`config.mk`:
```
export PLATFORM = asap7
export DESIGN_NAME = stage_sequencer
export DESIGN_NICKNAME = d
export VERILOG_FILES = /design/src/rtl/stage_sequencer.sv
export SDC_FILE = /design/constraint.sdc
export NUM_CORES = 1
export LEC_CHECK = 0
export ABC_AREA = 1
export ABC_CLOCK_PERIOD_IN_PS = 430
export BUFFER_PORTS_ARGS = -buffer_cell BUFx4_ASAP7_75t_R
export CORE_AREA = 1.2 1.2 13.9 14.1
export CORNER = TC
export DETAILED_ROUTE_END_ITERATION = 7
export DIE_AREA = 0 0 15.1 15.3
export GPL_TIMING_DRIVEN = 0
export PLACE_DENSITY = 0.91
export SYNTH_ARGS = -nofsm -noshare
export SYNTH_HDL_FRONTEND = slang
export SYNTH_SLANG_ARGS = --single-unit
export TNS_END_PERCENT = 50
```
`constraint.sdc`:
```
# times in ps, capacitances in fF
create_clock -name clk -period 430 [get_ports clk]
set_input_delay 64.5 -clock clk [delete_from_list [all_inputs] [get_ports clk]]
set_output_delay 64.5 -clock clk [all_outputs]
set_load 10 [all_outputs]
```
`src/rtl/stage_sequencer.sv`:
```
// -----------------------------------------------------------------------------
// stage_sequencer
//   Multi-cycle instruction sequencer. It issues a one-cycle start pulse per
//   pipeline stage and waits for that stage's finish pulse before it moves on.
//   Features:
//   - per-instruction stage skipping (skip mask sampled at each advance)
//   - redirect flush back to stage 0
//   - stuck-stage watchdog with a sticky HALT
//   - retired-instruction counter
//   - commit delay line used to align difftest valid
//
// Ports
//   clk, rst     clock and synchronous active-high reset
//   start_en     run enable, consulted only when a new instruction would start
//   stage_done   per-stage finish pulses; only the active stage's bit is used
//   stage_skip   per-stage skip mask; bit 0 (fetch) is never skipped
//   redirect     abandon the current instruction and restart at stage 0
//   stage_valid  one-cycle start pulse in the entry cycle of a stage
//   cur_stage    one-hot active stage; 0 in IDLE and HALT
//   commit       one-cycle retire pulse
//   commit_dly   commit delayed by COMMIT_DELAY cycles
//   instr_cnt    retired-instruction count (wraps)
//   timeout      sticky watchdog trip flag
//   idle         high while in IDLE
// -----------------------------------------------------------------------------
module stage_sequencer #(
    parameter int NUM_STAGES   = 5,
    parameter int COMMIT_DELAY = 2,
    parameter int TIMEOUT_W    = 16,
    parameter int CNT_W        = 64
) (
    input  logic                  clk,
    input  logic                  rst,
    input  logic                  start_en,
    input  logic [NUM_STAGES-1:0] stage_done,
    input  logic [NUM_STAGES-1:0] stage_skip,
    input  logic                  redirect,
    output logic [NUM_STAGES-1:0] stage_valid,
    output logic [NUM_STAGES-1:0] cur_stage,
    output logic                  commit,
    output logic                  commit_dly,
    output logic [CNT_W-1:0]      instr_cnt,
    output logic                  timeout,
    output logic                  idle
);

    localparam logic [1:0] S_IDLE = 2'd0;
    localparam logic [1:0] S_RUN  = 2'd1;
    localparam logic [1:0] S_HALT = 2'd2;

    localparam logic [NUM_STAGES-1:0] FIRST_STAGE = NUM_STAGES'(1);
    localparam logic [TIMEOUT_W-1:0]  WD_MAX      = '1;

    logic [1:0]            state_q, state_d;
    logic [NUM_STAGES-1:0] cur_stage_q, cur_stage_d;
    logic [NUM_STAGES-1:0] stage_valid_q, stage_valid_d;
    logic                  commit_q, commit_d;
    logic [CNT_W-1:0]      instr_cnt_q, instr_cnt_d;
    logic                  timeout_q, timeout_d;
    logic                  idle_q, idle_d;
    logic [TIMEOUT_W-1:0]  wd_cnt_q, wd_cnt_d;

    // Stages strictly after the active one. Bit 0 is never "later", which is
    // what makes the fetch skip bit irrelevant.
    logic [NUM_STAGES-1:0] later_mask;
    logic [NUM_STAGES-1:0] next_cand;
    logic [NUM_STAGES-1:0] next_onehot;
    logic                  done_hit;

    genvar gi;
    generate
        for (gi = 0; gi < NUM_STAGES; gi++) begin : g_later
            if (gi == 0) begin : g_first
                assign later_mask[gi] = 1'b0;
            end else begin : g_rest
                assign later_mask[gi] = |cur_stage_q[gi-1:0];
            end
        end
    endgenerate

    assign next_cand   = later_mask & ~stage_skip;
    // Isolate the lowest set bit: the nearest non-skipped later stage.
    assign next_onehot = next_cand & (~next_cand + FIRST_STAGE);
    assign done_hit    = |(stage_done & cur_stage_q);

    always_comb begin
        state_d       = state_q;
        cur_stage_d   = cur_stage_q;
        stage_valid_d = '0;
        commit_d      = 1'b0;
        instr_cnt_d   = instr_cnt_q;
        timeout_d     = timeout_q;
        wd_cnt_d      = wd_cnt_q;

        case (state_q)
            S_IDLE: begin
                if (start_en) begin
                    state_d       = S_RUN;
                    cur_stage_d   = FIRST_STAGE;
                    stage_valid_d = FIRST_STAGE;
                    wd_cnt_d      = '0;
                end
            end
            S_RUN: begin
                // Redirect and retire share the same restart decision.
                if (redirect || (done_hit && next_cand == '0)) begin
                    if (!redirect) begin
                        commit_d    = 1'b1;
                        instr_cnt_d = instr_cnt_q + CNT_W'(1);
                    end
                    wd_cnt_d = '0;
                    if (start_en) begin
                        cur_stage_d   = FIRST_STAGE;
                        stage_valid_d = FIRST_STAGE;
                    end else begin
                        state_d     = S_IDLE;
                        cur_stage_d = '0;
                    end
                end else if (done_hit) begin
                    cur_stage_d   = next_onehot;
                    stage_valid_d = next_onehot;
                    wd_cnt_d      = '0;
                end else if (wd_cnt_q == WD_MAX) begin
                    state_d     = S_HALT;
                    cur_stage_d = '0;
                    timeout_d   = 1'b1;
                end else begin
                    wd_cnt_d = wd_cnt_q + TIMEOUT_W'(1);
                end
            end
            S_HALT: begin
                cur_stage_d = '0;
            end
            default: begin
                state_d     = S_IDLE;
                cur_stage_d = '0;
            end
        endcase

        idle_d = (state_d == S_IDLE);
    end

    always_ff @(posedge clk) begin
        if (rst) begin
            state_q       <= S_IDLE;
            cur_stage_q   <= '0;
            stage_valid_q <= '0;
            commit_q      <= 1'b0;
            instr_cnt_q   <= '0;
            timeout_q     <= 1'b0;
            idle_q        <= 1'b1;
            wd_cnt_q      <= '0;
        end else begin
            state_q       <= state_d;
            cur_stage_q   <= cur_stage_d;
            stage_valid_q <= stage_valid_d;
            commit_q      <= commit_d;
            instr_cnt_q   <= instr_cnt_d;
            timeout_q     <= timeout_d;
            idle_q        <= idle_d;
            wd_cnt_q      <= wd_cnt_d;
        end
    end

    // Commit delay line; shifts every cycle regardless of state.
    generate
        if (COMMIT_DELAY == 0) begin : g_nodly
            assign commit_dly = commit_q;
        end else begin : g_dly
            logic [COMMIT_DELAY-1:0] dly_q, dly_d;
            for (gi = 0; gi < COMMIT_DELAY; gi++) begin : g_tap
                if (gi == 0) begin : g_head
                    assign dly_d[gi] = commit_q;
                end else begin : g_body
                    assign dly_d[gi] = dly_q[gi-1];
                end
            end
            always_ff @(posedge clk) begin
                if (rst) begin
                    dly_q <= '0;
                end else begin
                    dly_q <= dly_d;
                end
            end
            assign commit_dly = dly_q[COMMIT_DELAY-1];
        end
    endgenerate

    assign stage_valid = stage_valid_q;
    assign cur_stage   = cur_stage_q;
    assign commit      = commit_q;
    assign instr_cnt   = instr_cnt_q;
    assign timeout     = timeout_q;
    assign idle        = idle_q;

endmodule

```
==> metrics.cfg, run 1 <==
[hold_path]
min_to=state_q[0]$_SDFF_PP0_
min_from=rst
holdCritPathClass=in -> reg
hold_depth=2

[timing]
min_period_ps=365
rsz0062_at_grt=no
fmax_mhz=2740
postLayoutSetupSlackWorst_ps=64.7
worst_slew_pin_slew_ps=100
setup_viol=0
fin_crit_sh=0.849
slew_violations=0
setup-tns-final_ps=0
hold_viol=0
relSlewSlack=0.686
skew_ps=6.23

[flow_run]
cap_violations=0

[cells_and_area]
finish.utilization=0.671
final_cell_mix=122 x INVx1, 117 x NAND2x1, 115 x NOR2x1
stdcell_count=1007
fin_area_um2=108
final_common_cell=INVx1
final_layout_size_suffix_gt1_frac=0.250
nNetsFinal=922
area_growth_pct=15.0
diodes=0

[power]
power_leakage_nw=100
p_per_area_nw_per_um2=4420
vdd_drop_max_v=0.00181

[die]
initial_utilization=0.583
num_io_pins=92
die_x_um=15.1
coreArea_um2=160
die_area_um2=231
dieHeight_um=15.3
fp-row-count=47

[worst_setup_path]
critPathCaptureType=register
reg2reg_from=cur_stage[0]$_SDFFE_PP0P_
worstPathRequired_ps=482
reg2reg_depth=10
worst_setup_path_start_kind=register
r2r_setup_slack_ps=65
critPathKind=reg -> reg
r2r_end=instr_cnt[61]$_SDFFE_PP0P_
arrival_ps=417
path_max_fanout=10

[place]
gp_congestion=0.561
post-dp-hpwl_mm=1.52
placed_cell_area_um2=105
numPortBuffers=89
dp.cells=991
place_ws_ps=72.0

[routing]
totalWireLength_mm=1.91
drc=0
drt.antenna.violating_nets=0
drtPass1Iterations=4
wl_per_cell_um=1.89
vias=6827
drt_iter0_drc=93
via_per_inst=6.78

[synth]
synth-seq-cells=97
yosysTopAreaCell=DFFHQNx1
synth_top_area_frac=0.303
synth_flop_cell=DFFHQNx1
synthesis.area_um2=93.5
synth_nets=822
syn_avg_cell_area_um2=0.116
synth_area_leaders=DFFHQNx1 30%, NAND2x1 11%, NOR2x1 11%, AOI21x1 7.4%, INVx1 5.7%
synth_cell_types=32
ys_warn_count=1
async_flop_share=0
ys_seq_area_frac=0.303
syn_inst=808

[clock_tree]
clock_latency_ps=69
cts_buffers=9
cts.sinks=97
cts_resized=0
htreeDepth=3
postCtsHoldBufs=0
cts.path.max_buffers=2
cts_tree=done
clkTransAtPathRegs_ps=31
root_buffer=BUFx4
postCtsSetupBuffers=0

[grt]
grt_pass1_wl_mm=3.06
grt.total_usage=0.103
gr-total-overflow=0
first_global_vias=6563
grt_max_degree=18

[run_status]
outcome=finished clean

## how the worst max path moves through the flow
| stage | slack [ps] | cells after the start | to | from |
|---|---|---|---|---|
| detailed placement | 72 | 11 | instr_cnt[32]$_SDFFE_PP0P_ | stage_skip[1] |
| global route | 54 | 10 | instr_cnt[61]$_SDFFE_PP0P_ | cur_stage[0]$_SDFFE_PP0P_ |
| global placement | 77 | 10 | instr_cnt[41]$_SDFFE_PP0P_ | stage_skip[1] |
| finish | 65 | 10 | instr_cnt[61]$_SDFFE_PP0P_ | cur_stage[0]$_SDFFE_PP0P_ |
| floorplan | 94 | 10 | instr_cnt[19]$_SDFFE_PP0P_ | cur_stage[0]$_SDFFE_PP0P_ |
| CTS | 69 | 10 | instr_cnt[53]$_SDFFE_PP0P_ | cur_stage[0]$_SDFFE_PP0P_ |
## stage by stage
step | power, mW | hold WS, ps
CTS | 0.476 | 17.6
global placement | 0.311 | 49.3
finish | 0.475 | 19.0
floorplan | 0.304 | 48.9
detailed placement | 0.312 | 49.7
global route | 0.485 | 17.6
## cells in the mapped netlist (5+ instances only)
cell type / n
INVx2: 5
AND3x1: 48
NAND3x1: 17
NOR3x1: 14
AOI21x1: 59
OAI21x1: 38
NOR2x1: 115
AND2x2: 35
INVx1: 122
AND4x1: 8
AO21x1: 24
NOR2x2: 8
OA21x2: 20
BUFx2: 15
NAND2x1: 117
OR3x1: 9
DFFHQNx1: 97
XOR2x2: 15
OR4x1: 11
## kinds of logic (layout without fill, tap and decap cells)
kind of cell | Yosys count | count (layout) | synth area share
compound gates | 148 | 148 | 0.178
flops | 97 | 97 | 0.303
buf+inv | 154 | 259 | 0.0853
xor+xnor | 15 | 15 | 0.0257
simple gates | 394 | 394 | 0.408
## sequential cells by signal, indices dropped and copies added (netlist names)
| name | count |
|---|---|
| wd_cnt_q | 16 |
| instr_cnt | 64 |
| state_q | 2 |
| timeout | 1 |
| stage_valid | 5 |
| g_dly.dly_q | 2 |
| idle | 1 |
| commit | 1 |
| cur_stage | 5 |
## metal layers
layer  wire length (um)  vias up  global-route usage
M5                   74        3              0.0308
M4                  172       72              0.0273
M7                    0        -                   0
M6                    2        0                   0
M2                  704     3635               0.224
M3                  953      358               0.216
M1                    -     2759                   -
## cell type report
class                      instances  area, um^2
buffer                            23        2.03
clock buffer                      11        1.47
clock inverter                     5       0.744
fill                             812        52.8
inverter                         131        5.95
multi-input combinational        557        57.2
sequential                        97        28.3
tap                               94        2.74
timing repair buffer              89        9.08
## power breakdown
part | internal (mW) | switching (mW) | total (mW) | leakage [nW]
logic | 0.0104 | 0.0220 | 0.0325 | 76.4
registers | 0.266 | 0.00126 | 0.267 | 21.2
clock network | 0.0731 | 0.103 | 0.176 | 2.59
total | 0.349 | 0.126 | 0.475 | 100
## worst max-delay path, cell delays in order (launching register included)
cell      delay [ps]
DFFHQNx1          79
NOR2x1            32
NOR2x1            21
NAND2x1           15
AOI21x1           29
NAND3x2           41
INVx5             28
BUFx4f            33
BUFx6f            29
OAI21x1           16
AOI21x1           13
Power figures use the tool's default switching activity.
==> run 2: changes to the inputs <==
==> config.mk (replaced) <==
export PLATFORM = asap7
export DESIGN_NAME = stage_sequencer
export DESIGN_NICKNAME = d
export VERILOG_FILES = /design/src/rtl/stage_sequencer.sv
export SDC_FILE = /design/constraint.sdc
export NUM_CORES = 1
export LEC_CHECK = 0
export ABC_AREA = 0
export ABC_CLOCK_PERIOD_IN_PS = 350
export BUFFER_PORTS_ARGS = -buffer_cell BUFx4_ASAP7_75t_R
export CORE_AREA = 1.2 1.2 13 13.2
export CORNER = TC
export DETAILED_ROUTE_END_ITERATION = 7
export DIE_AREA = 0 0 14.2 14.4
export GPL_TIMING_DRIVEN = 0
export PLACE_DENSITY = 0.9
export SYNTH_ARGS = -nofsm -noshare
export SYNTH_HDL_FRONTEND = slang
export SYNTH_SLANG_ARGS = --single-unit
export TNS_END_PERCENT = 50
==> constraint.sdc (replaced) <==
# times in ps, capacitances in fF
create_clock -name clk -period 350 [get_ports clk]
set_input_delay 52.5 -clock clk [delete_from_list [all_inputs] [get_ports clk]]
set_output_delay 52.5 -clock clk [all_outputs]
set_load 10 [all_outputs]
==> run 2 against run 1 <==
Effect of this change: the flow now finishes with violations (setup timing); wire length increased by 0.84%; clock skew decreased by 0.79 ps; largest power group unchanged; die area decreased by 11%; critical path depth decreased by 4; utilization increased by 3.4 points; maximum frequency increased by 3.9%; setup slack got worse by 66 ps; synthesized cell count decreased by 21%.
==> metrics.cfg, run 2 <==
[run_status]
outcome=finished, violations left
violations=setup timing

[cells_and_area]
stdcell_count=869  ; -14%
final_cell_mix=99 x BUFx4, 95 x DFFHQNx1, 91 x INVx1
area_growth_pct=22.4
fin_area_um2=95.8  ; -11%
nNetsFinal=792  ; -14%
finish.utilization=0.704  ; +0.0335
final_common_cell=BUFx4
largest_reg_flops=64  ; unchanged
final_layout_size_suffix_gt1_frac=0.364  ; +0.114
diodes=0  ; unchanged

[worst_setup_path]
arrival_ps=408  ; -10 ps
critPathKind=reg -> reg
worstPathRequired_ps=406  ; -76 ps
path_max_fanout=5  ; -5
critPathCaptureType=register
worst_setup_path_start_kind=register

[clock_tree]
root_buffer=BUFx4
clkTransAtPathRegs_ps=30  ; about the same
clock_latency_ps=68  ; about the same
cts.sinks=97  ; unchanged
cts_buffers=9  ; unchanged
htreeDepth=3  ; unchanged
cts.path.max_buffers=2  ; unchanged
cts_tree=done
postCtsHoldBufs=0  ; unchanged

[place]
post-dp-hpwl_mm=1.40  ; -7.9%
numPortBuffers=90  ; +1.1%
gp_congestion=0.571  ; +1.8%
dp.cells=817  ; -18%
place_ws_ps=-21.8  ; -93.8 ps
placed_cell_area_um2=90.1  ; -14%

[timing]
fmax_mhz=2840  ; +3.9%
min_period_ps=352  ; -13.6 ps
rsz0062_at_grt=yes
fin_crit_sh=1.00  ; +0.155
skew_ps=5.44  ; -0.788 ps
hold_viol=0  ; unchanged
worst_slew_pin_slew_ps=85.4  ; -15.1 ps
relSlewSlack=0.733  ; +0.0471
setup-tns-final_ps=-3.42  ; -3.42 ps
holdWs_ps=17.6  ; -1.43 ps
postLayoutSetupSlackWorst_ps=-1.65  ; -66.4 ps
slew_violations=0  ; unchanged
setup_viol=3  ; +3

[die]
dieHeight_um=14.4  ; -5.9%
num_io_pins=92  ; unchanged
die_x_um=14.2  ; -6.0%
die_area_um2=204  ; -11%
coreArea_um2=136  ; -15%
fp-row-count=43  ; -8.5%
initial_utilization=0.575  ; -0.00771

[routing]
drt.antenna.violating_nets=0  ; unchanged
via_per_inst=7.76  ; +15%
wl_m3_um=973  ; +2.1%
totalWireLength_mm=1.92  ; +0.84%
route.layer.m2.wl_um=654  ; -7.1%
drc=0  ; unchanged
drtPass1Iterations=4  ; unchanged
wl_m4_um=232  ; +35%
wl_per_cell_um=2.21  ; +17%
drt_iter0_drc=138  ; +48%
vias=6747  ; -1.2%

[power]
p_int_mw=0.447  ; +28%
power_leakage_nw=101  ; +0.69%
vdd_drop_max_v=0.00337  ; +86%
p_per_area_nw_per_um2=6230  ; +41%
seq_power_share=0.552  ; -0.010
clock_power_share=0.372  ; +0.002
p_sw_mw=0.150  ; +19%
pwr-share-comb=0.076  ; +0.008
p_sw_frac=0.251  ; -0.0143
power.total_mw=0.597  ; +26%

[synth]
synth_nets=655  ; -20%
async_flop_share=0  ; unchanged
synth_top_area_frac=0.361  ; +0.0588
ys_warn_count=1  ; unchanged
synthesis.area_um2=78.3  ; -16%
syn_inst=641  ; -21%
yosysTopAreaCell=DFFHQNx1
synth_flop_cell=DFFHQNx1
synthTopCellsByCount=97 x DFFHQNx1, 96 x INVx1, 67 x OR3x1
synth_most_common_cell=DFFHQNx1
synth-seq-cells=97  ; unchanged
ys_seq_area_frac=0.361  ; +0.0588
synth_area_leaders=DFFHQNx1 36%, OR3x1 7.5%, OR4x1 6.4%, AND3x1 6.0%, INVx1 5.4%
synth_cell_types=31  ; -3.1%
syn_avg_cell_area_um2=0.122  ; +5.5%

[grt]
grt_max_degree=17  ; -1
gr-total-overflow=0  ; unchanged
grt.total_usage=0.111  ; +0.00844
first_global_vias=6198  ; -5.6%
grt_pass1_wl_mm=2.98  ; -2.7%

[flow_run]
cap_violations=0  ; unchanged

[hold_path]
holdCritPathClass=in -> reg

==> run 2: routing by layer <==
layer | track usage | part of all wire | vias to the layer above
M6 | 0 | 0 | 0
M1 | - | - | 2522
M2 | 0.245 | 0.34 | 3545
M5 | 0.0321 | 0.032 | 0
M4 | 0.0288 | 0.12 | 85
M7 | 0 | 0 | -
M3 | 0.234 | 0.51 | 595
==> run 2: worst paths after layout <==
path	from	end	slack, ps	cells after the start
worst max-delay path	instr_cnt[22]$_SDFFE_PP0P_	instr_cnt[40]$_SDFFE_PP0P_	-2	6
worst min-delay path	rst	instr_cnt[37]$_SDFFE_PP0P_	18	3
worst max register to register	instr_cnt[22]$_SDFFE_PP0P_	instr_cnt[40]$_SDFFE_PP0P_	-2	6
worst min register to register	g_dly.dly_q[0]$_SDFF_PP0_	g_dly.dly_q[1]$_SDFF_PP0_	50	1
==> run 2: power groups by stage <==
stage | Sequential, mW | Combinational (mW) | Clock (mW)
floorplan | 0.344 | 0.0321 | 0
detailed placement | 0.344 | 0.0437 | 0
global route | 0.330 | 0.0466 | 0.229
CTS | 0.330 | 0.0438 | 0.220
finish | 0.330 | 0.0455 | 0.222
global placement | 0.344 | 0.0429 | 0
==> run 2: kinds of logic (layout without fill, tap and decap cells) <==
logic type,after synthesis,count (layout),share of synthesized area
buffers and inverters,123,265,0.0799
AOI/OAI and AO/OA,102,102,0.160
xor gates and xnor gates,17,17,0.0350
DFF,97,97,0.361
and+or+nand+nor,302,302,0.364
==> run 2: repair_timing <==
action	4_1_cts	5_1_grt
endpoints found under the hold margin	0	0
setup endpoints to repair	29	35
resized for setup	6	11
setup buffers	21	15
pin swaps	5	14
==> run 2: final cells by class <==
class	instances	area [um^2]
timing repair buffer	126	12.4
tap	86	2.51
multi-input combinational	421	44.1
sequential	97	28.3
inverter	96	4.29
fill	635	40.2
clock inverter	3	0.321
buffer	27	2.11
clock buffer	13	1.79
==> run 2: worst max-delay path, cell delays in order (launching register included) <==
cell and delay (ps):
DFFHQNx1 74, OR4x1 58, OR4x1 57, OR2x2 37
OR4x2 58, XNOR2x2 34, AND2x2 19
